This run uses the IHP SG13G2 PDK with a modified .lib file. The gates' delay, capacitance and power values were changed, so the results differ from those of the original IHP SG13G2. The other PDK files (.lef, .gds, wire RC) are unchanged.

File: src/rtl/seg7_pkg.sv
// Shared 7-segment definitions: active-low {a,b,c,d,e,f,g} pattern constants
// (bit 6 = a), segment bit positions and the readback receiver FSM states.
package seg7_pkg;

  localparam int SEG_A_BIT = 6;
  localparam int SEG_B_BIT = 5;
  localparam int SEG_C_BIT = 4;
  localparam int SEG_D_BIT = 3;
  localparam int SEG_E_BIT = 2;
  localparam int SEG_F_BIT = 1;
  localparam int SEG_G_BIT = 0;

  localparam logic [6:0] SEG_0     = 7'b0000001;
  localparam logic [6:0] SEG_1     = 7'b1001111;
  localparam logic [6:0] SEG_2     = 7'b0010010;
  localparam logic [6:0] SEG_3     = 7'b0000110;
  localparam logic [6:0] SEG_4     = 7'b1001100;
  localparam logic [6:0] SEG_5     = 7'b0100100;
  localparam logic [6:0] SEG_6     = 7'b0100000;
  localparam logic [6:0] SEG_7     = 7'b0001111;
  localparam logic [6:0] SEG_8     = 7'b0000000;
  localparam logic [6:0] SEG_9     = 7'b0000100;
  localparam logic [6:0] SEG_A     = 7'b0001000;
  localparam logic [6:0] SEG_B     = 7'b1100000;
  localparam logic [6:0] SEG_C     = 7'b0110001;
  localparam logic [6:0] SEG_D     = 7'b1000010;
  localparam logic [6:0] SEG_E     = 7'b0110000;
  localparam logic [6:0] SEG_F     = 7'b0111000;
  localparam logic [6:0] SEG_BLANK = 7'b1111111;

  typedef enum logic [1:0] {
    IDLE,
    SETTLE,
    ACCEPT,
    LOCKED
  } state_e;

endpackage

File: src/rtl/seg7_lut.sv
// Combinational 7-segment pattern decoder: active-low pattern to {legal, blank, value}.
// With ALLOW_HEX=0 the A..F glyphs decode as illegal.
module seg7_lut #(
  parameter int ALLOW_HEX = 1
) (
  input  logic [6:0] pattern,
  output logic       legal,
  output logic       blank,
  output logic [3:0] value
);
  import seg7_pkg::*;

  logic       hit;
  logic [3:0] idx;

  // NOTE: every signal written here gets a default first, so no latch is inferred
  always_comb begin
    hit = 1'b1;
    idx = 4'h0;
    case (pattern)
      SEG_0:   idx = 4'h0;
      SEG_1:   idx = 4'h1;
      SEG_2:   idx = 4'h2;
      SEG_3:   idx = 4'h3;
      SEG_4:   idx = 4'h4;
      SEG_5:   idx = 4'h5;
      SEG_6:   idx = 4'h6;
      SEG_7:   idx = 4'h7;
      SEG_8:   idx = 4'h8;
      SEG_9:   idx = 4'h9;
      SEG_A:   idx = 4'hA;
      SEG_B:   idx = 4'hB;
      SEG_C:   idx = 4'hC;
      SEG_D:   idx = 4'hD;
      SEG_E:   idx = 4'hE;
      SEG_F:   idx = 4'hF;
      default: hit = 1'b0;
    endcase
    legal = hit && ((ALLOW_HEX != 0) || (idx < 4'hA));
    blank = (pattern == SEG_BLANK);
    value = legal ? idx : 4'h0;
  end

endmodule

File: src/rtl/seg7_readback_rx.sv
// Readback decoder for an active-low 7-segment bus: synchronize, wait for a stable
// pattern, decode it. Build with SEG7_RX_ERRCNT_EN defined to get a saturating err_cnt.
module seg7_readback_rx #(
  parameter int STABLE_CYCLES = 4,
  parameter int ALLOW_HEX     = 1
) (
  input  logic       clk,
  input  logic       clr,
  input  logic [6:0] seg_in,
  input  logic       en,
  output logic [3:0] digit,
  output logic       blank,
  output logic       valid,
  output logic       upd,
  output logic       err,
  output logic [7:0] err_cnt
);
  import seg7_pkg::*;

  localparam logic [7:0] STABLE_LIM = 8'(STABLE_CYCLES);
  // A single-sample filter accepts on the very sample that starts a candidate.
  localparam state_e LOAD_STATE = (STABLE_CYCLES == 1) ? ACCEPT : SETTLE;

  logic [6:0] sync1_q, sync1_d;
  logic [6:0] sync2_q, sync2_d;
  state_e     state_q, state_d;
  logic [6:0] cand_q, cand_d;
  logic [7:0] count_q, count_d;
  logic [3:0] digit_q, digit_d;
  logic       blank_q, blank_d;
  logic       valid_q, valid_d;
  logic       upd_q, upd_d;
  logic       err_q, err_d;
  logic [6:0] last_pat_q, last_pat_d;

  logic       lut_legal;
  logic       lut_blank;
  logic [3:0] lut_value;
  logic [7:0] count_inc;

  seg7_lut #(
    .ALLOW_HEX (ALLOW_HEX)
  ) u_lut (
    .pattern (cand_q),
    .legal   (lut_legal),
    .blank   (lut_blank),
    .value   (lut_value)
  );

  assign count_inc = count_q + 8'd1;

  always_comb begin
    sync1_d    = seg_in;
    sync2_d    = sync1_q;
    state_d    = state_q;
    cand_d     = cand_q;
    count_d    = count_q;
    digit_d    = digit_q;
    blank_d    = blank_q;
    valid_d    = valid_q;
    last_pat_d = last_pat_q;
    upd_d      = 1'b0;
    err_d      = 1'b0;

    unique case (state_q)
      IDLE: begin
        if (en) begin
          cand_d  = sync2_q;
          count_d = 8'd1;
          state_d = LOAD_STATE;
        end
      end

      SETTLE: begin
        if (en) begin
          if (sync2_q == cand_q) begin
            count_d = count_inc;
            if (count_inc == STABLE_LIM) state_d = ACCEPT;
          end else begin
            cand_d  = sync2_q;
            count_d = 8'd1;
            state_d = LOAD_STATE;
          end
        end
      end

      ACCEPT: begin
        state_d = LOCKED;
        if (lut_legal || lut_blank) begin
          // Re-accepting the same glyph after a rejected glitch is silent.
          upd_d      = !valid_q || (cand_q != last_pat_q);
          last_pat_d = cand_q;
          valid_d    = 1'b1;
          blank_d    = lut_blank;
          if (lut_legal) digit_d = lut_value;
        end else begin
          err_d = 1'b1;
        end
      end

      LOCKED: begin
        if (en && (sync2_q != cand_q)) begin
          cand_d  = sync2_q;
          count_d = 8'd1;
          state_d = LOAD_STATE;
        end
      end

      default: state_d = IDLE;
    endcase
  end

  // NOTE: sequential state uses non-blocking assignments so every flop sees pre-edge values
  always_ff @(posedge clk) begin
    if (clr) begin
      sync1_q    <= SEG_BLANK;
      sync2_q    <= SEG_BLANK;
      state_q    <= IDLE;
      cand_q     <= SEG_BLANK;
      count_q    <= 8'd0;
      digit_q    <= 4'h0;
      blank_q    <= 1'b0;
      valid_q    <= 1'b0;
      upd_q      <= 1'b0;
      err_q      <= 1'b0;
      last_pat_q <= SEG_BLANK;
    end else begin
      sync1_q    <= sync1_d;
      sync2_q    <= sync2_d;
      state_q    <= state_d;
      cand_q     <= cand_d;
      count_q    <= count_d;
      digit_q    <= digit_d;
      blank_q    <= blank_d;
      valid_q    <= valid_d;
      upd_q      <= upd_d;
      err_q      <= err_d;
      last_pat_q <= last_pat_d;
    end
  end

`ifdef SEG7_RX_ERRCNT_EN
  logic [7:0] err_cnt_q, err_cnt_d;

  always_comb begin
    err_cnt_d = err_cnt_q;
    if (err_d && (err_cnt_q != 8'hFF)) err_cnt_d = err_cnt_q + 8'd1;
  end

  always_ff @(posedge clk) begin
    if (clr) err_cnt_q <= 8'h00;
    else     err_cnt_q <= err_cnt_d;
  end

  assign err_cnt = err_cnt_q;
`else
  assign err_cnt = 8'h00;
`endif

  assign digit = digit_q;
  assign blank = blank_q;
  assign valid = valid_q;
  assign upd   = upd_q;
  assign err   = err_q;

endmodule

File: config.mk
export PLATFORM = ihp-sg13g2
export DESIGN_NAME = seg7_readback_rx
export DESIGN_NICKNAME = d
export VERILOG_FILES = /design/src/rtl/seg7_pkg.sv /design/src/rtl/seg7_lut.sv /design/src/rtl/seg7_readback_rx.sv
export SDC_FILE = /design/constraint.sdc
export NUM_CORES = 1
export LEC_CHECK = 0
export BUFFER_PORTS_ARGS = -buffer_cell sg13g2_buf_2
export CORE_AREA = 18 18 128 131
export CTS_CLUSTER_DIAMETER = 100
export CTS_CLUSTER_SIZE = 8
export DETAILED_ROUTE_END_ITERATION = 12
export DIE_AREA = 0 0 146 149
export LIB_FILES = /design/modified/sg13g2_stdcell_typ_1p20V_25C.lib
export MAX_ROUTING_LAYER = Metal4
export PLACE_DENSITY = 0.59
export RECOVER_POWER = 25
export SLEW_MARGIN = 30
export SYNTH_ARGS = -nofsm -noshare
export SYNTH_HDL_FRONTEND = slang
export SYNTH_SLANG_ARGS = --single-unit
export TNS_END_PERCENT = 20
File: constraint.sdc
create_clock -name clk -period 1.6 [get_ports clk]
set_input_delay 0 -clock clk [delete_from_list [all_inputs] [get_ports clk]]
set_output_delay 0 -clock clk [all_outputs]
set_load 0.1 [all_outputs]
File: ihp-sg13g2_excerpts/config.mk
# Some lines of ihp-sg13g2/config.mk
# The design's config.mk overrides what is set with ?=.
export DONT_USE_CELLS += \
sg13g2_lgcp_1 \
sg13g2_sighold \
sg13g2_slgcp_1 \
sg13g2_dfrbp_2
export IO_PLACER_V ?= Metal2
export IO_PLACER_H ?= Metal3
export MIN_ROUTING_LAYER    ?= Metal2
export MAX_ROUTING_LAYER    ?= Metal5
File: ihp-sg13g2_excerpts/tech.lef
# Some lines of ihp-sg13g2/lef/sg13g2_tech.lef
LAYER Metal1
  TYPE ROUTING ;
  DIRECTION HORIZONTAL ;
  PITCH 0.42 ;
  WIDTH 0.16 ;
END Metal1
LAYER Metal2
  TYPE ROUTING ;
  DIRECTION VERTICAL ;
  PITCH 0.48 ;
  WIDTH 0.20 ;
END Metal2
LAYER Metal3
  TYPE ROUTING ;
  DIRECTION HORIZONTAL ;
  PITCH 0.42 ;
  WIDTH 0.20 ;
END Metal3
LAYER Metal4
  TYPE ROUTING ;
  DIRECTION VERTICAL ;
  PITCH 0.48 ;
  WIDTH 0.20 ;
END Metal4
LAYER Metal5
  TYPE ROUTING ;
  DIRECTION HORIZONTAL ;
  PITCH 0.42 ;
  WIDTH 0.20 ;
END Metal5
# Some lines of ihp-sg13g2/lef/sg13g2_stdcell.lef
SITE CoreSite
  CLASS CORE ;
  SIZE 0.48 BY 3.78 ;
END CoreSite
File: ihp-sg13g2_excerpts/setRC.tcl
# Some lines of ihp-sg13g2/setRC.tcl
# kohm/um and pF/um, for estimates until the routed wires are extracted.
set_layer_rc -layer Metal2 -resistance 2.53519E-03 -capacitance 1.69121E-04
set_layer_rc -layer Metal3 -resistance 1.54329E-03 -capacitance 1.82832E-04
set_layer_rc -layer Metal4 -resistance 6.31424E-04 -capacitance 1.66454E-04
set_layer_rc -layer Metal5 -resistance 6.84051E-04 -capacitance 8.57431E-05
set_wire_rc -signal -resistance 2.07259E-03 -capacitance 1.73072E-04
set_wire_rc -clock -resistance 2.48603E-03 -capacitance 1.44812E-04
File: ihp-sg13g2_excerpts/modified/cells.lib
/* modified .lib: these are not the original PDK's values */
/* Excerpt of the modified library that the flow read. Cells: for some kinds of gate, the type with
   the most total area after synthesis of run 1. It also covers part of the worst setup path after
   synthesis of run 1. Delay tables are given for some arcs of that path, cut to the rows and
   columns near its slews and loads. Where several tables fit an arc's edges, the slowest sets its
   delay; tables that set no delay on this path are left out. Further tables are examples, with
   their first few index points only. Other cells, attributes and tables are omitted. */
/* /design/modified/sg13g2_stdcell_typ_1p20V_25C.lib (modified) */
library (sg13g2_stdcell_typ_1p20V_25C) {
  delay_model : table_lookup;
  capacitive_load_unit (1,pf);
  leakage_power_unit : "1pW";
  time_unit : "1ns";
  voltage_unit : "1V";
  input_threshold_pct_fall : 50;
  input_threshold_pct_rise : 50;
  nom_voltage : 1.2;
  output_threshold_pct_fall : 50;
  output_threshold_pct_rise : 50;
  slew_lower_threshold_pct_fall : 20;
  slew_lower_threshold_pct_rise : 20;
  slew_upper_threshold_pct_fall : 80;
  slew_upper_threshold_pct_rise : 80;
  power_lut_template (POWER_7x7ds1) {
    variable_1 : input_transition_time;
    variable_2 : total_output_net_capacitance;
  }
  lu_table_template (TIMING_DELAY_7x7ds1) {
    variable_1 : input_net_transition;
    variable_2 : total_output_net_capacitance;
  }
  power_lut_template (passive_POWER_7x1ds1) {
    variable_1 : input_transition_time;
  }
  cell (sg13g2_a21oi_1) {
    area : 9.072;
    cell_leakage_power : 199.19;
    pin (Y) {
      direction : "output";
      function : "!((A1*A2)+B1)";
      timing () {
        related_pin : "A2";
        timing_sense : negative_unate;
        timing_type : combinational;
        cell_rise (TIMING_DELAY_7x7ds1) {
          index_1 ("0.0186, 0.0966");
          index_2 ("0.001, 0.0234");
          values ( \
            "0.0500004, 0.16967", \
            "0.0756433, 0.19987" \
          );
        }
      }
    }
    pin (A1) {
      direction : "input";
      capacitance : 0.0029235;
      rise_capacitance : 0.00289634;
      fall_capacitance : 0.00295066;
    }
    pin (A2) {
      direction : "input";
      capacitance : 0.00295801;
      rise_capacitance : 0.00300295;
      fall_capacitance : 0.00291307;
    }
    pin (B1) {
      direction : "input";
      capacitance : 0.00279194;
      rise_capacitance : 0.00286034;
      fall_capacitance : 0.00272356;
    }
  }
  cell (sg13g2_and2_1) {
    area : 9.072;
    cell_leakage_power : 255.955;
    pin (X) {
      direction : "output";
      function : "(A*B)";
      timing () {
        related_pin : "A";
        timing_sense : positive_unate;
        timing_type : combinational;
        cell_rise (TIMING_DELAY_7x7ds1) {
          index_1 ("0.0966, 0.174, 0.3294, 0.6408");
          index_2 ("0.001, 0.0234");
          values ( \
            "0.0866687, 0.148056", \
            "0.105258, 0.167372", \
            "0.13153, 0.196211", \
            "0.166562, 0.237633" \
          );
        }
      }
    }
    pin (A) {
      direction : "input";
      capacitance : 0.00284767;
      rise_capacitance : 0.00284969;
      fall_capacitance : 0.00284563;
    }
    pin (B) {
      direction : "input";
      capacitance : 0.00284045;
      rise_capacitance : 0.00290024;
      fall_capacitance : 0.00278067;
    }
  }
  cell (sg13g2_buf_8) {
    area : 23.5872;
    cell_leakage_power : 1232.99;
    pin (X) {
      direction : "output";
      function : "A";
      timing () {
        related_pin : "A";
        timing_sense : positive_unate;
        timing_type : combinational;
        cell_rise (TIMING_DELAY_7x7ds1) {
          index_1 ("0.0186, 0.0966");
          index_2 ("0.001, 0.1872");
          values ( \
            "0.0765424, 0.176334", \
            "0.12834, 0.229742" \
          );
        }
      }
      internal_power () {
        related_pin : "A";
        rise_power (POWER_7x7ds1) {
          index_1 ("0.0186, 0.0966");
          index_2 ("0.001, 0.1872, 0.312");
          values ( \
            "0.0214055, 0.0238536, 0.0239774", \
            "0.0209838, 0.0226778, 0.0232636" \
          );
        }
      }
    }
    pin (A) {
      direction : "input";
      capacitance : 0.00728091;
      rise_capacitance : 0.00740252;
      fall_capacitance : 0.00715931;
    }
  }
  cell (sg13g2_dfrbpq_1) {
    area : 48.9888;
    cell_leakage_power : 530.937;
    pin (Q) {
      direction : "output";
      function : "IQ";
      timing () {
        related_pin : "CLK";
        timing_sense : non_unate;
        timing_type : rising_edge;
        cell_fall (TIMING_DELAY_7x7ds1) {
          index_1 ("0.0186, 0.0966");
          index_2 ("0.001, 0.0234, 0.039");
          values ( \
            "0.135771, 0.184024, 0.214483", \
            "0.168867, 0.217231, 0.247811" \
          );
        }
      }
    }
    pin (CLK) {
      direction : "input";
      capacitance : 0.00307434;
      rise_capacitance : 0.00329598;
      fall_capacitance : 0.00281577;
      internal_power () {
        rise_power (passive_POWER_7x1ds1) {
          index_1 ("0.0186, 0.0966, 0.174");
          values ( \
            "0.00629668, 0.00607648, 0.00609153" \
          );
        }
      }
    }
    pin (D) {
      direction : "input";
      capacitance : 0.00157578;
      rise_capacitance : 0.00156458;
      fall_capacitance : 0.00158699;
    }
    pin (RESET_B) {
      direction : "input";
      capacitance : 0.00564619;
      rise_capacitance : 0.00565721;
      fall_capacitance : 0.005637;
    }
    ff (IQ,IQN) {
      clear : "RESET_B'";
      clocked_on : "CLK";
      next_state : "D";
    }
  }
  cell (sg13g2_inv_1) {
    area : 5.4432;
    cell_leakage_power : 64.2633;
    pin (Y) {
      direction : "output";
      function : "!(A)";
      timing () {
        related_pin : "A";
        timing_sense : negative_unate;
        timing_type : combinational;
        cell_rise (TIMING_DELAY_7x7ds1) {
          index_1 ("0.0186, 0.0966");
          index_2 ("0.001, 0.0234");
          values ( \
            "0.0267341, 0.110366", \
            "0.0517834, 0.165593" \
          );
        }
      }
    }
    pin (A) {
      direction : "input";
      capacitance : 0.00266673;
      rise_capacitance : 0.00271486;
      fall_capacitance : 0.00261861;
    }
  }
  cell (sg13g2_mux2_1) {
    area : 18.144;
    cell_leakage_power : 500.068;
    pin (X) {
      direction : "output";
      function : "(!S*A0)+(S*A1)";
      timing () {
        related_pin : "A0";
        timing_sense : positive_unate;
        timing_type : combinational;
        cell_rise (TIMING_DELAY_7x7ds1) {
          index_1 ("0.0186, 0.0966");
          index_2 ("0.001, 0.0234");
          values ( \
            "0.0800954, 0.151691", \
            "0.1161, 0.188033" \
          );
        }
      }
    }
    pin (A0) {
      direction : "input";
      capacitance : 0.00294738;
      rise_capacitance : 0.00299239;
      fall_capacitance : 0.00290236;
    }
    pin (A1) {
      direction : "input";
      capacitance : 0.00305769;
      rise_capacitance : 0.00310251;
      fall_capacitance : 0.00301286;
    }
    pin (S) {
      direction : "input";
      capacitance : 0.00535333;
      rise_capacitance : 0.00540239;
      fall_capacitance : 0.00530427;
    }
  }
  cell (sg13g2_nand2_1) {
    area : 7.2576;
    cell_leakage_power : 116.994;
    pin (Y) {
      direction : "output";
      function : "!(A*B)";
    }
    pin (A) {
      direction : "input";
      capacitance : 0.00285707;
      rise_capacitance : 0.00289836;
      fall_capacitance : 0.00281578;
    }
    pin (B) {
      direction : "input";
      capacitance : 0.00294834;
      rise_capacitance : 0.00306507;
      fall_capacitance : 0.0028316;
    }
  }
  cell (sg13g2_nand4_1) {
    area : 10.8864;
    pin (Y) {
      direction : "output";
      function : "!(A*B*C*D)";
      timing () {
        related_pin : "D";
        timing_sense : negative_unate;
        timing_type : combinational;
        cell_fall (TIMING_DELAY_7x7ds1) {
          index_1 ("0.0186, 0.0966");
          index_2 ("0.001, 0.0234, 0.039");
          values ( \
            "0.0655355, 0.206103, 0.302917", \
            "0.0859473, 0.229088, 0.326187" \
          );
        }
      }
    }
    pin (A) {
      direction : "input";
      capacitance : 0.00284232;
      rise_capacitance : 0.00287345;
      fall_capacitance : 0.00281118;
    }
    pin (B) {
      direction : "input";
      capacitance : 0.00298024;
      rise_capacitance : 0.00307591;
      fall_capacitance : 0.00288455;
    }
    pin (C) {
      direction : "input";
      capacitance : 0.00299878;
      rise_capacitance : 0.00310704;
      fall_capacitance : 0.00289052;
    }
    pin (D) {
      direction : "input";
      capacitance : 0.00296935;
      rise_capacitance : 0.00309006;
      fall_capacitance : 0.00284865;
    }
  }
  cell (sg13g2_nor3_1) {
    area : 9.072;
    cell_leakage_power : 123.609;
    pin (Y) {
      direction : "output";
      function : "!(A+B+C)";
    }
    pin (A) {
      direction : "input";
      capacitance : 0.00273999;
      rise_capacitance : 0.00270282;
      fall_capacitance : 0.00277716;
    }
    pin (B) {
      direction : "input";
      capacitance : 0.00275026;
      rise_capacitance : 0.00274151;
      fall_capacitance : 0.00275901;
    }
    pin (C) {
      direction : "input";
      capacitance : 0.00263787;
      rise_capacitance : 0.00270832;
      fall_capacitance : 0.00256742;
    }
  }
  cell (sg13g2_nor4_2) {
    area : 21.7728;
    pin (Y) {
      direction : "output";
      function : "!(A+B+C+D)";
      timing () {
        related_pin : "C";
        timing_sense : negative_unate;
        timing_type : combinational;
        cell_rise (TIMING_DELAY_7x7ds1) {
          index_1 ("0.0186, 0.0966");
          index_2 ("0.001, 0.0468, 0.078");
          values ( \
            "0.139064, 0.557089, 0.837441", \
            "0.175051, 0.596796, 0.877996" \
          );
        }
      }
    }
    pin (A) {
      direction : "input";
      capacitance : 0.00524058;
      rise_capacitance : 0.00518004;
      fall_capacitance : 0.00530111;
    }
    pin (B) {
      direction : "input";
      capacitance : 0.00520262;
      rise_capacitance : 0.00518683;
      fall_capacitance : 0.00521839;
    }
    pin (C) {
      direction : "input";
      capacitance : 0.00516157;
      rise_capacitance : 0.00518714;
      fall_capacitance : 0.00513601;
    }
    pin (D) {
      direction : "input";
      capacitance : 0.00503591;
      rise_capacitance : 0.005204;
      fall_capacitance : 0.00486783;
    }
  }
  cell (sg13g2_o21ai_1) {
    area : 9.072;
    cell_leakage_power : 203.89;
    pin (Y) {
      direction : "output";
      function : "!((A1+A2)*B1)";
      timing () {
        related_pin : "A1";
        timing_sense : negative_unate;
        timing_type : combinational;
        cell_rise (TIMING_DELAY_7x7ds1) {
          index_1 ("0.0186, 0.0966");
          index_2 ("0.001, 0.0234");
          values ( \
            "0.062831, 0.210209", \
            "0.0896274, 0.24067" \
          );
        }
      }
    }
    pin (A1) {
      direction : "input";
      capacitance : 0.00367499;
      rise_capacitance : 0.00377596;
      fall_capacitance : 0.00357402;
    }
    pin (A2) {
      direction : "input";
      capacitance : 0.00364125;
      rise_capacitance : 0.00384502;
      fall_capacitance : 0.00343749;
    }
    pin (B1) {
      direction : "input";
      capacitance : 0.0034985;
      rise_capacitance : 0.00359659;
      fall_capacitance : 0.00340041;
    }
  }
  cell (sg13g2_or2_1) {
    area : 9.072;
    cell_leakage_power : 240.131;
    pin (X) {
      direction : "output";
      function : "(A+B)";
      internal_power () {
        related_pin : "B";
        rise_power (POWER_7x7ds1) {
          index_1 ("0.0186, 0.0966, 0.174");
          index_2 ("0.001, 0.0234, 0.039");
          values ( \
            "0.00473126, 0.0051, 0.00509629", \
            "0.00449187, 0.00477934, 0.00483091", \
            "0.00445319, 0.00465142, 0.0046673" \
          );
        }
      }
    }
    pin (A) {
      direction : "input";
      capacitance : 0.00264156;
      rise_capacitance : 0.00263145;
      fall_capacitance : 0.00265166;
    }
    pin (B) {
      direction : "input";
      capacitance : 0.00245792;
      rise_capacitance : 0.00251339;
      fall_capacitance : 0.00240244;
    }
  }
  cell (sg13g2_or3_1) {
    area : 12.7008;
    pin (X) {
      direction : "output";
      function : "(A+B+C)";
      timing () {
        related_pin : "C";
        timing_sense : positive_unate;
        timing_type : combinational;
        cell_fall (TIMING_DELAY_7x7ds1) {
          index_1 ("0.0186, 0.0966, 0.174");
          index_2 ("0.001, 0.0234");
          values ( \
            "0.150938, 0.251062", \
            "0.189349, 0.290346", \
            "0.220249, 0.322998" \
          );
        }
      }
    }
    pin (A) {
      direction : "input";
      capacitance : 0.00277583;
      rise_capacitance : 0.00278715;
      fall_capacitance : 0.00276452;
    }
    pin (B) {
      direction : "input";
      capacitance : 0.00270456;
      rise_capacitance : 0.00274389;
      fall_capacitance : 0.00266524;
    }
    pin (C) {
      direction : "input";
      capacitance : 0.0025713;
      rise_capacitance : 0.00267435;
      fall_capacitance : 0.00246825;
    }
  }
  cell (sg13g2_tiehi) {
    area : 7.2576;
    cell_leakage_power : 71.4213;
    pin (L_HI) {
      direction : "output";
      function : "1";
    }
  }
  cell (sg13g2_xor2_1) {
    area : 14.5152;
    cell_leakage_power : 262.44;
    pin (X) {
      direction : "output";
      function : "(A^B)";
      timing () {
        related_pin : "A";
        timing_sense : positive_unate;
        timing_type : combinational;
        when : "!B";
        cell_fall (TIMING_DELAY_7x7ds1) {
          index_1 ("0.0186, 0.0966");
          index_2 ("0.001, 0.0234");
          values ( \
            "0.127103, 0.216325", \
            "0.169044, 0.259737" \
          );
        }
      }
    }
    pin (A) {
      direction : "input";
      capacitance : 0.00568782;
      rise_capacitance : 0.00575551;
      fall_capacitance : 0.00562011;
    }
    pin (B) {
      direction : "input";
      capacitance : 0.00508425;
      rise_capacitance : 0.0051646;
      fall_capacitance : 0.00500391;
    }
  }
}
(results with the modified .lib)
# Cells and area after synthesis of run 1, for the excerpt's cell types
# synth_cell_usage
lib_cell	count	area_um2
dfrbpq_1	46	2253.5
or2_1	26	235.9
buf_8	8	188.7
mux2_1	10	181.4
nand2_1	24	174.2
xor2_1	11	159.7
nor3_1	14	127.0
a21oi_1	12	108.9
o21ai_1	11	99.8
nand4_1	8	87.1
and2_1	9	81.6
inv_1	10	54.4
nor4_2	2	43.5
or3_1	3	38.1
tiehi	1	7.3
other types (19)	90	943.4
all cells	285	4784.5

# Cell delays on the worst setup path before layout of run 1
# Ideal clock, no wire load.
# synth_launch
kind	register to register
launch_clk_at_ns	0.0000
# synth_path_arcs
lib_cell	arc	edges	input_slew_ns	load_pF	arc_delay_ns	t_out_ns
dfrbpq_1	CLK to Q	rise to fall	0.0000	0.0072	0.1411	0.1411
buf_8	A to X	fall to fall	0.0283	0.0232	0.1034	0.2446
xor2_1	A to X	fall to fall	0.0337	0.0051	0.1518	0.3963
nor4_2	C to Y	fall to rise	0.0781	0.0058	0.2101	0.6064
and2_1	A to X	rise to rise	0.1751	0.0074	0.1232	0.7297
buf_8	A to X	rise to rise	0.0424	0.0254	0.1055	0.8352
nand4_1	D to Y	rise to fall	0.0373	0.0081	0.1150	0.9502
or3_1	C to X	fall to fall	0.1041	0.0029	0.2010	1.1512
a21oi_1	A2 to Y	fall to rise	0.0466	0.0016	0.0623	1.2135
# synth_capture
t_arrival_ns	1.2135
required_time_ns	1.4886
slack_ns	0.2751

(results with the modified .lib)
==> key figures, run 1 <==
STA
  – Max-fanout violation count: 0
  – Slew margin rel.: 83.8%
  – Worst setup margin: ~140 ps
  – Setup violators final: 0
  – Skew final: ~11 ps
  – Crit share post-route: approximately nine tenths
  – Worst-margin pin slew: around 410 ps
  – Unrepaired setup endpoints after global routing: true
  – Fmax achieved: 683 MHz
  – Post-layout min period: 1460 ps
  – Final slew viol count: 0
  – Final Hold Vio Count: 0
  – Hold slack: between 80 and 90 ps

Placed design
  – Placer Congestion: between 0.5 and 0.6
  – HPWL after DPL: around 5800 um
  – Cells after DPL: 361
  – # port buffers: 17
  – Dpl ws: 58.5 ps

Setup path
  – Worst Path Required: 1810 ps
  – Data arrival time of the critical path: between 1500 and 2000 ps
  – Critical R2R Launch: cand_q[4]
  – Worst setup EP type: flop
  – Worst-path fanout max: 8
  – Register-to-Register Path Depth: 6
  – Reg2Reg Setup Slack: 140 ps
  – Reg2Reg Capture Point: count_q[5]
  – Critical setup path kind: reg -> reg
  – Critical Path Source Type: flop

Worst hold path
  – Hold Path Origin: clr
  – Hold depth: 3
  – Worst Hold End: last_pat_q[4]
  – Hold Path Class: in -> reg

Clock network
  – CTS HTree Levels: 3
  – Clock tree buffer depth: 2
  – # clock sinks: 46
  – TritonCTS Buffers: 9
  – TritonCTS clock tree: built
  – Worst-path clk slew: roughly 70 ps
  – Clk root buf: buf_4
  – Skew-Pair Late Insertion Delay: 330 ps

Global route
  – Vias in the first global route: between 2,000 and 2,500
  – Initial antenna violation count: 0
  – Grt ovf: 0
  – First-pass GRT wire length: around 12,000 um
  – GR Util All Layers: between 7 and 8%
  – Pin count of the biggest net entering global routing: 9

Floorplanning
  – Total die area: ~0.022 mm2
  – Die W: about 150 um
  – Die height: 149 um
  – Count of boundary I/O pins: 26
  – Core ar.: ~0.012 mm2
  – Row cnt: 29
  – Initial Util: 39.9%
  – Tapcells: 0

Routing
  – DRC: 0
  – Vias: between 2,000 and 2,500
  – Metal3 routed wirelength: between 3000 and 4000 um
  – Vias per cell: roughly 5.3
  – DRT Pass-1 Iters: 4
  – Drt wl/cell: 19.6 um
  – Total Wirelength: ~7500 um
  – WL Metal4: between 150 and 200 um
  – Antenna Nets Post-Route: 0
  – Wl on Metal2: between 4000 and 5000 um
  – Number of DRC markers in iteration 0: 83

Yosys
  – Mapped cell area: approximately 0.0048 mm2
  – Synthesized instance count: ~290
  – Post-synthesis sequential area ratio: approximately 47%
  – Leading area contributor after synthesis: dfrbpq_1
  – Synth warn: 1
  – Number of synthesized register bits: 46
  – Synth Flop Type: dfrbpq_1
  – Post-synth top area share: ~47%
  – Ranking of synthesized cells by area: dfrbpq_1 47%, or2_1 4.9%, buf_8 3.9%, mux2_1 3.8%, nand2_1 3.6%
  – Synth cell types: 34
  – Syn_area_per_cell: 16.8 um2

Finish
  – Footprint of the multi-input gates: 0.00212 mm2
  – Synth-to-Final Area Change: 16.1%
  – Fin nets: around 400
  – Antenna cell count: 0
  – Fillers: about 730
  – Share of cells above drive strength 1: between 10% and 20%
  – Register area: 0.00226 mm2
  – Non-Filler Instances: roughly 380

Flow run
  – Max Cap Viol: 0

Run status
  – Status: finished clean

Power and ir drop
  – Tot Pwr: about 1.5 mW
  – VDD IR max: just over 2 mV
  – Pwr/cell area: approximately 270 mW/mm2
  – Static Leakage: between 500 and 600 nW
-- layout make-up --
cell class | count | area share (%)
inverter | 10 | 0.980
multi-input combinational | 200 | 38.2
sequential | 46 | 40.7
timing repair buffer | 62 | 10.2
tie | 54 | 7.06
clock buffer | 11 | 2.87
-- worst max path at each step --
| stage | from | end | depth (start not counted) |
|---|---|---|---|
| CTS | cand_q[6] | cand_q[2] | 7 |
| global route | cand_q[4] | count_q[1] | 6 |
| detailed placement | cand_q[6] | cand_q[2] | 7 |
| finish | cand_q[4] | count_q[5] | 6 |
| global placement | cand_q[6] | cand_q[2] | 7 |
| floorplan | cand_q[4] | count_q[5] | 8 |
-- registers in the layout, summed over array words and instances, names as in the netlist, 2 cells and up --
name        flops
cand_q          7
count_q         8
digit           4
last_pat_q      7
state_q         2
sync1_q         7
sync2_q         7
-- routing by layer --
layer | share of wire [%] | GRT usage [%]
Metal5 | 0 | -
Metal4 | 2.2 | 0
Metal3 | 43 | 7.79
Metal2 | 55 | 13.2
-- what timing repair did --
item / in CTS / in global routing
setup endpoints to repair: 0 / 22
endpoints found under the hold margin: 9 / 0
gates resized for setup: 0 / 10
setup buffers: 0 / 3
hold buffers: 8 / 0
-- report_power, final --
part	internal [mW]	switching, mW
registers	0.859	0.0232
logic	0.0607	0.143
clock network	0.145	0.255
-- placed cells by master, fill, tap and decap left out, drive strengths merged, types with 11 or more instances in the layout --
cell / Yosys / routed
xor2: 11 / 11
nor3: 14 / 14
a21oi: 14 / 14
nand2: 24 / 24
nand3: 13 / 13
dfrbpq: 46 / 46
buf: 27 / 65
or2: 26 / 26
tiehi: 1 / 46
o21ai: 11 / 11
-- metrics by stage --
stage / util (%) / setup TNS [ps] / instance area [um2]
6_report: 46.3 / 0 / 5550
3_5_place_dp: 43.5 / 0 / 5220
4_1_cts: 45.9 / 0 / 5510
2_1_floorplan: - / 0 / 5160
5_1_grt: 46.3 / -7.18 / 5550
3_3_place_gp: 43.5 / 0 / 5220
-- synth_stat cells, drive strengths merged, types with 7 or more instances --
| cell | instances |
|---|---|
| inv | 10 |
| mux2 | 10 |
| nand2 | 24 |
| nor3 | 14 |
| or2 | 26 |
| nand4 | 8 |
| and2 | 9 |
| nor2 | 9 |
| dfrbpq | 46 |
| a21oi | 14 |
| xor2 | 11 |
| buf | 27 |
| o21ai | 11 |
| nor4 | 7 |
| xnor2 | 7 |
| nand3 | 13 |
| nand2b | 9 |
-- kinds of logic after synthesis --
| kind of cell | share of synthesized area [%] |
|---|---|
| xor+xnor | 5.46 |
| compound gates | 7.17 |
| simple gates | 27.8 |
| flops | 47.1 |
| mux | 3.79 |
| other cells | 0.303 |
| buf+inv | 8.38 |
-- critical path, cell delays in order (launching register included) --
cell and delay, ps:
dfrbpq_1 240, xor2_1 200, nor4_2 290, and2_2 180, nand4_1 150, or3_1 220, a21oi_1 70
No activity file was read; power rests on OpenSTA's default activity.
==> run 2: changes to the inputs <==
--- a/config.mk
+++ b/config.mk
@@ -5,15 +5,16 @@
 export SDC_FILE = /design/constraint.sdc
 export NUM_CORES = 1
 export LEC_CHECK = 0
-export BUFFER_PORTS_ARGS = -buffer_cell sg13g2_buf_2
+export ABC_AREA = 1
+export BUFFER_PORTS_ARGS = -buffer_cell sg13g2_buf_4
 export CORE_AREA = 18 18 128 131
 export CTS_CLUSTER_DIAMETER = 100
-export CTS_CLUSTER_SIZE = 8
+export CTS_CLUSTER_SIZE = 4
 export DETAILED_ROUTE_END_ITERATION = 12
 export DIE_AREA = 0 0 146 149
 export LIB_FILES = /design/modified/sg13g2_stdcell_typ_1p20V_25C.lib
 export MAX_ROUTING_LAYER = Metal4
-export PLACE_DENSITY = 0.59
+export PLACE_DENSITY = 0.6
 export RECOVER_POWER = 25
 export SLEW_MARGIN = 30
 export SYNTH_ARGS = -nofsm -noshare
(results with the modified .lib)
==> key figures, run 2 <==
Global route
  – First-pass GRT wire length: 13,300 um (was 12,400 um)
  – Vias in the first global route: 2,353 (was 2,090)
  – GR Util All Layers: 7.53% (was 7.10%)
  – Grt ovf: 0 (unchanged)
  – Initial antenna violation count: 0 (unchanged)
  – Pin count of the biggest net entering global routing: 9 (unchanged)

Yosys
  – Number of synthesized register bits: 46 (unchanged)
  – Synth warn: 1 (unchanged)
  – Count leader, synth: nand2_1 (was dfrbpq_1)
  – Synthesized instance count: 345 (was 285)
  – Post-synth top cells: 86 x nand2_1, 51 x nand3_1, 46 x dfrbpq_1 (was 46 x dfrbpq_1, 26 x or2_1, 24 x nand2_1)
  – Ranking of synthesized cells by area: dfrbpq_1 46%, nand2_1 13%, nand3_1 9.5%, nand2b_1 4.9%, inv_1 3.9% (was dfrbpq_1 47%, or2_1 4.9%, buf_8 3.9%, mux2_1 3.8%, nand2_1 3.6%)
  – Post-synthesis sequential area ratio: 46.3% (was 47.1%)
  – Mapped cell area: 0.00486 mm2 (was 0.00478 mm2)
  – Synth cell types: 24 (was 34)
  – Syn_area_per_cell: 14.1 um2 (was 16.8 um2)
  – Post-synth top area share: 46.3% (was 47.1%)
  – Leading area contributor after synthesis: dfrbpq_1 (unchanged)
  – Synth Flop Type: dfrbpq_1 (unchanged)

Finish
  – Post-route cell area: 0.00556 mm2 (was 0.00555 mm2)
  – Non-Filler Instances: 427 (was 383)
  – Antenna cell count: 0 (unchanged)
  – Register bank with the most flops: count_q (unchanged)
  – Max FFs per register: 8 (unchanged)
  – Most frequent cells in the layout: 86 x nand2_1, 51 x nand3_1, 46 x dfrbpq_1, 46 x tiehi, 35 x inv_1 (was 46 x tiehi, 43 x dfrbpq_1, 32 x buf_1, 26 x or2_1, 24 x nand2_1)
  – Fin nets: 437 (was 393)
  – Footprint of the multi-input gates: 0.00201 mm2 (was 0.00212 mm2)
  – Most common cell after layout, fill and taps aside: nand2_1 (was tiehi)
  – Share of cells above drive strength 1: 10.5% (was 11.2%)
  – Synth-to-Final Area Change: 14.3% (was 16.1%)
  – Fillers: 747 (was 732)
  – Register area: 0.00225 mm2 (was 0.00226 mm2)

Clock network
  – CTS HTree Levels: 3 (unchanged)
  – Post-CTS setup buffer count: 0 (unchanged)
  – Skew-Pair Late Insertion Delay: 340 ps (was 330 ps)
  – TritonCTS Buffers: 9 (unchanged)
  – TritonCTS clock tree: built (unchanged)
  – Clk root buf: buf_4 (unchanged)
  – Clock tree buffer depth: 2 (unchanged)
  – Worst-path clk slew: 70 ps (about the same)
  – # clock sinks: 46 (unchanged)

Setup path
  – Data arrival time of the critical path: 1630 ps (was 1670 ps)
  – Critical Path Source Type: flop (unchanged)
  – WP buf/inv: 2 (was 0)
  – Worst-path fanout max: 7 (was 8)
  – Cell Chain, Critical Path: buf_2 > nor2_1 > nand3_1 > nand3_1 > nor2_2 > nand3_1 > buf_2 > nand3_1 > nand3_1 (was xor2_1 > nor4_2 > and2_2 > nand4_1 > or3_1 > a21oi_1)
  – Slowest-stage cell, CP: dfrbpq_1 (was nor4_2)
  – Worst setup EP type: flop (unchanged)
  – Worst Path Required: 1820 ps (was 1810 ps)
  – Largest stage delay, worst path: 230 ps (was 290 ps)
  – CP top delay family: simple AND/OR/NAND/NOR gates (unchanged)
  – CP most frequent cell: nand3_1
  – Critical setup path kind: reg -> reg (unchanged)

STA
  – Slew margin rel.: 76.6% (was 83.8%)
  – Unrepaired setup endpoints after global routing: false (was true)
  – Worst-margin pin slew: 588 ps (was 405 ps)
  – Setup TNS: 0 ps (unchanged)
  – Final Hold Vio Count: 0 (unchanged)
  – Fmax achieved: 709 MHz (was 683 MHz)
  – Post-layout min period: 1410 ps (was 1460 ps)
  – Max-fanout violation count: 0 (unchanged)
  – Setup violators final: 0 (unchanged)
  – Worst setup margin: 189 ps (was 136 ps)
  – Final slew viol count: 0 (unchanged)
  – Crit share post-route: 88.2% (was 91.5%)
  – Skew final: 14.2 ps (was 11.4 ps)

Floorplanning
  – Total die area: 0.0218 mm2 (unchanged)
  – Initial Util: 40.5% (was 39.9%)
  – Row cnt: 29 (unchanged)
  – Tapcells: 0 (unchanged)
  – Core ar.: 0.0120 mm2 (unchanged)
  – Die height: 149 um (unchanged)
  – Count of boundary I/O pins: 26 (unchanged)
  – Die W: 146 um (unchanged)

Placed design
  – Cells after DPL: 407 (was 361)
  – HPWL after DPL: 5980 um (was 5800 um)
  – Dpl ws: 105 ps (was 58.5 ps)
  – # port buffers: 17 (unchanged)
  – Placed cell areas: 0.00531 mm2 (was 0.00522 mm2)
  – Placer Congestion: 0.583 (was 0.589)

Routing
  – WL Metal4: 302 um (was 167 um)
  – Vias: 2,224 (was 2,042)
  – Number of DRC markers in iteration 0: 112 (was 83)
  – Wl on Metal2: 3990 um (was 4100 um)
  – Metal3 routed wirelength: 3350 um (was 3240 um)
  – DRC: 0 (unchanged)
  – Highest Signal Layer: Metal4 (unchanged)
  – Total Wirelength: 7640 um (was 7510 um)
  – Drt wl/cell: 17.9 um (was 19.6 um)
  – DRT Pass-1 Iters: 4 (unchanged)
  – Vias per cell: 5.21 (was 5.33)
  – Antenna Nets Post-Route: 0 (unchanged)

Run status
  – Status: finished clean (unchanged)

Power and ir drop
  – Pwr/cell area: 295 mW/mm2 (was 268 mW/mm2)
  – Static Leakage: 527 nW (was 537 nW)
  – VDD IR max: 5.38 mV (was 2.07 mV)

Worst hold path
  – Hold Path Class: reg -> reg (was in -> reg)

Flow run
  – Max Cap Viol: 0 (unchanged)
[run 2: cell types whose count changed in the layout (fill, tap and decap cells not counted), moves of 10 or more]
cell	delta
nand2_1	+62
nand3_1	+38
or2_1	-26
inv_1	+25
buf_2	-17
nand2b_1	+17
nor3_1	-14
buf_1	-12
mux2_1	-10
xor2_1	-10
[run 2: cells by family after synthesis]
kind of cell / Yosys count / synth area share [%]
flip-flops: 46 / 46.3
XOR/XNOR: 8 / 2.39
other: 2 / 0.299
AND/OR/NAND/NOR: 199 / 35.0
buffers and inverters: 69 / 11.9
AO/OA/AOI/OAI: 21 / 3.99
[run 2: metrics by stage]
step,power [mW],utilization (%),hold WS (ps)
6_report,1.64,46.3,237
4_1_cts,1.67,46.8,235
3_3_place_gp,1.22,44.2,163
5_1_grt,1.76,46.3,238
3_5_place_dp,1.23,44.2,163
2_1_floorplan,1.18,-,79.3
[run 2: timing repair]
| item | CTS | global route |
|---|---|---|
| setup endpoints to repair | 0 | 7 |
| hold buffers | 9 | 0 |
| endpoints found under the hold margin | 15 | 0 |
| resized for setup | 0 | 4 |
[run 2: final timing paths]
path,to,cells past startpoint,slack [ps],startpoint
worst max-delay path,last_pat_q[2],9,190,cand_q[4]
worst min-delay path,sync2_q[2],1,240,sync1_q[2]
worst max register to register,last_pat_q[2],9,190,cand_q[4]
worst min register to register,sync2_q[2],1,240,sync1_q[2]
[run 2: power breakdown]
part / switching, mW / internal (mW)
Clock: 0.268 / 0.145
Combinational: 0.225 / 0.0763
Sequential: 0.0385 / 0.884
Total: 0.532 / 1.11
[run 2: metal layers]
layer   track usage, %  vias to the layer above
Metal3            8.26                       43
Metal5               -                        -
Metal1               -                     1232
Metal2            14.1                      949
Metal4               0                        0
[run 2: cell type report]
type	count	share of cell area, %
timing repair buffer	41	8.00
multi-input combinational	228	36.3
sequential	46	40.6
tie	54	7.05
clock buffer	11	2.87
inverter	47	5.26
==> run 3: changes to the inputs <==
--- a/config.mk
+++ b/config.mk
@@ -7,14 +7,13 @@
 export LEC_CHECK = 0
 export ABC_AREA = 1
 export BUFFER_PORTS_ARGS = -buffer_cell sg13g2_buf_4
-export CORE_AREA = 18 18 128 131
+export CORE_AREA = 18 18 112 151
 export CTS_CLUSTER_DIAMETER = 100
 export CTS_CLUSTER_SIZE = 4
 export DETAILED_ROUTE_END_ITERATION = 12
-export DIE_AREA = 0 0 146 149
+export DIE_AREA = 0 0 130 169
 export LIB_FILES = /design/modified/sg13g2_stdcell_typ_1p20V_25C.lib
-export MAX_ROUTING_LAYER = Metal4
-export PLACE_DENSITY = 0.6
+export PLACE_DENSITY = 0.59
 export RECOVER_POWER = 25
 export SLEW_MARGIN = 30
 export SYNTH_ARGS = -nofsm -noshare
(results with the modified .lib)
==> key figures, run 3 (synthesis gave the netlist of run 2 again) <==
Routing
  – Vias: 2,185 (was 2,224)
  – Drt wl/cell: 17.6 um (was 17.9 um)
  – Antenna Nets Post-Route: 0 (unchanged)
  – Number of DRC markers in iteration 0: 127 (was 112)
  – DRT Pass-1 Iters: 4 (unchanged)
  – DRC: 0 (unchanged)
  – Total Wirelength: 7500 um (was 7640 um)
  – Vias per cell: 5.13 (was 5.21)

Finish
  – Share of cells above drive strength 1: 10.1% (was 10.5%)
  – Most common cell after layout, fill and taps aside: nand2_1 (unchanged)
  – Most frequent cells in the layout: 86 x nand2_1, 51 x nand3_1, 46 x dfrbpq_1, 46 x tiehi, 35 x inv_1 (unchanged)
  – Post-route cell area: 0.00554 mm2 (was 0.00556 mm2)
  – Footprint of the multi-input gates: 0.00201 mm2 (unchanged)
  – Register area: 0.00225 mm2 (unchanged)
  – Max FFs per register: 8 (unchanged)
  – Antenna cell count: 0 (unchanged)
  – Final Util: 46.1% (was 46.3%)
  – Synth-to-Final Area Change: 14.0% (was 14.3%)
  – Register bank with the most flops: count_q (unchanged)
  – Fillers: 783 (was 747)
  – Non-Filler Instances: 426 (was 427)
  – Fin nets: 436 (was 437)

Power and ir drop
  – Tot Pwr: 1.64 mW (about the same)
  – VDD IR max: 7.49 mV (was 5.38 mV)
  – Static Leakage: 522 nW (was 527 nW)
  – Pwr/cell area: 295 mW/mm2 (about the same)

Clock network
  – Clock tree buffer depth: 2 (unchanged)
  – TritonCTS clock tree: built (unchanged)
  – Clk root buf: buf_4 (unchanged)
  – Skew-Pair Late Insertion Delay: 340 ps (about the same)
  – TritonCTS Buffers: 9 (unchanged)
  – # clock sinks: 46 (unchanged)
  – CTS HTree Levels: 3 (unchanged)
  – Worst-path clk slew: 70 ps (about the same)

Global route
  – GR Util All Layers: 5.19% (was 7.53%)
  – First-pass GRT wire length: 12,800 um (was 13,300 um)
  – Grt ovf: 0 (unchanged)
  – Initial antenna violation count: 0 (unchanged)
  – Vias in the first global route: 2,130 (was 2,353)
  – Pin count of the biggest net entering global routing: 9 (unchanged)

Placed design
  – Cells after DPL: 406 (was 407)
  – Dpl ws: 137 ps (was 105 ps)
  – Placer Congestion: 0.481 (was 0.583)
  – HPWL after DPL: 5910 um (was 5980 um)
  – Placed cell areas: 0.00530 mm2 (was 0.00531 mm2)
  – # port buffers: 17 (unchanged)

Setup path
  – Data arrival time of the critical path: 1680 ps (was 1630 ps)
  – Worst setup EP type: flop (unchanged)
  – Critical setup path kind: reg -> reg (unchanged)
  – Critical Path Source Type: flop (unchanged)
  – Worst-path fanout max: 7 (unchanged)
  – Worst Path Required: 1840 ps (was 1820 ps)

Run status
  – Status: finished clean (unchanged)

STA
  – Crit share post-route: 90.3% (was 88.2%)
  – Final slew viol count: 0 (unchanged)
  – Slew margin rel.: 77.0% (was 76.6%)
  – Hold slack: 227 ps (was 237 ps)
  – Max-fanout violation count: 0 (unchanged)
  – Unrepaired setup endpoints after global routing: false (unchanged)
  – Fmax achieved: 692 MHz (was 709 MHz)
  – Setup TNS: 0 ps (unchanged)
  – Final Hold Vio Count: 0 (unchanged)
  – Setup violators final: 0 (unchanged)
  – Skew final: 11.7 ps (was 14.2 ps)
  – Post-layout min period: 1440 ps (was 1410 ps)
  – Worst-margin pin slew: 576 ps (was 588 ps)
  – Worst setup margin: 156 ps (was 189 ps)

Floorplanning
  – Die height: 169 um (was 149 um)
  – Die W: 130 um (was 146 um)
  – Row cnt: 34 (was 29)
  – Tapcells: 0 (unchanged)
  – Core ar.: 0.0120 mm2 (about the same)
  – Count of boundary I/O pins: 26 (unchanged)
  – Total die area: 0.0220 mm2 (was 0.0218 mm2)
  – Initial Util: 40.4% (was 40.5%)

Flow run
  – Max Cap Viol: 0 (unchanged)

Worst hold path
  – Hold Path Class: reg -> reg (unchanged)
run 3: cell count changes in the layout (fill, tap and decap cells not counted):
cell	change
buf_1	+1
buf_2	-2
run 3: area by class of cell:
type | instances | share of cell area (%)
clock buffer | 11 | 2.88
inverter | 47 | 5.27
multi-input combinational | 228 | 36.3
sequential | 46 | 40.6
tie | 54 | 7.07
timing repair buffer | 40 | 7.82
run 3: critical path: stages, from the launching register on:
cell	delay [ps]
dfrbpq_1	210
buf_1	220
nor2_1	160
nand4_1	60
nand2_1	60
inv_1	50
nand3_1	100
inv_2	60
nand3_1	130
buf_2	210
nand3_1	50
nand3_1	60
run 3: path summary, 6_finish.rpt:
path,from,cells after the start,end,slack (ps)
worst min-delay path,sync1_q[6],1,sync2_q[6],230
worst max register to register,cand_q[4],11,last_pat_q[2],160
worst min register to register,sync1_q[6],1,sync2_q[6],230
worst max-delay path,cand_q[4],11,last_pat_q[2],160
run 3: what timing repair did:
item / in CTS / in global routing
hold buffers: 9 / 0
setup endpoints to repair: 0 / 7
setup buffers: 0 / 0
endpoints found under the hold margin: 13 / 0
gates resized for setup: 0 / 2
run 3: per-layer routing:
metal | GRT usage (%) | part of all wire [%] | routed length [um]
Metal2 | 14.9 | 58 | 4370
Metal3 | 6.99 | 38 | 2860
Metal4 | 0 | 3.5 | 262
Metal5 | 0 | 0 | 0
run 3: power breakdown:
group	internal [mW]	switching [mW]
registers	0.884	0.0358
logic	0.0758	0.227
clock network	0.145	0.267
total	1.10	0.530
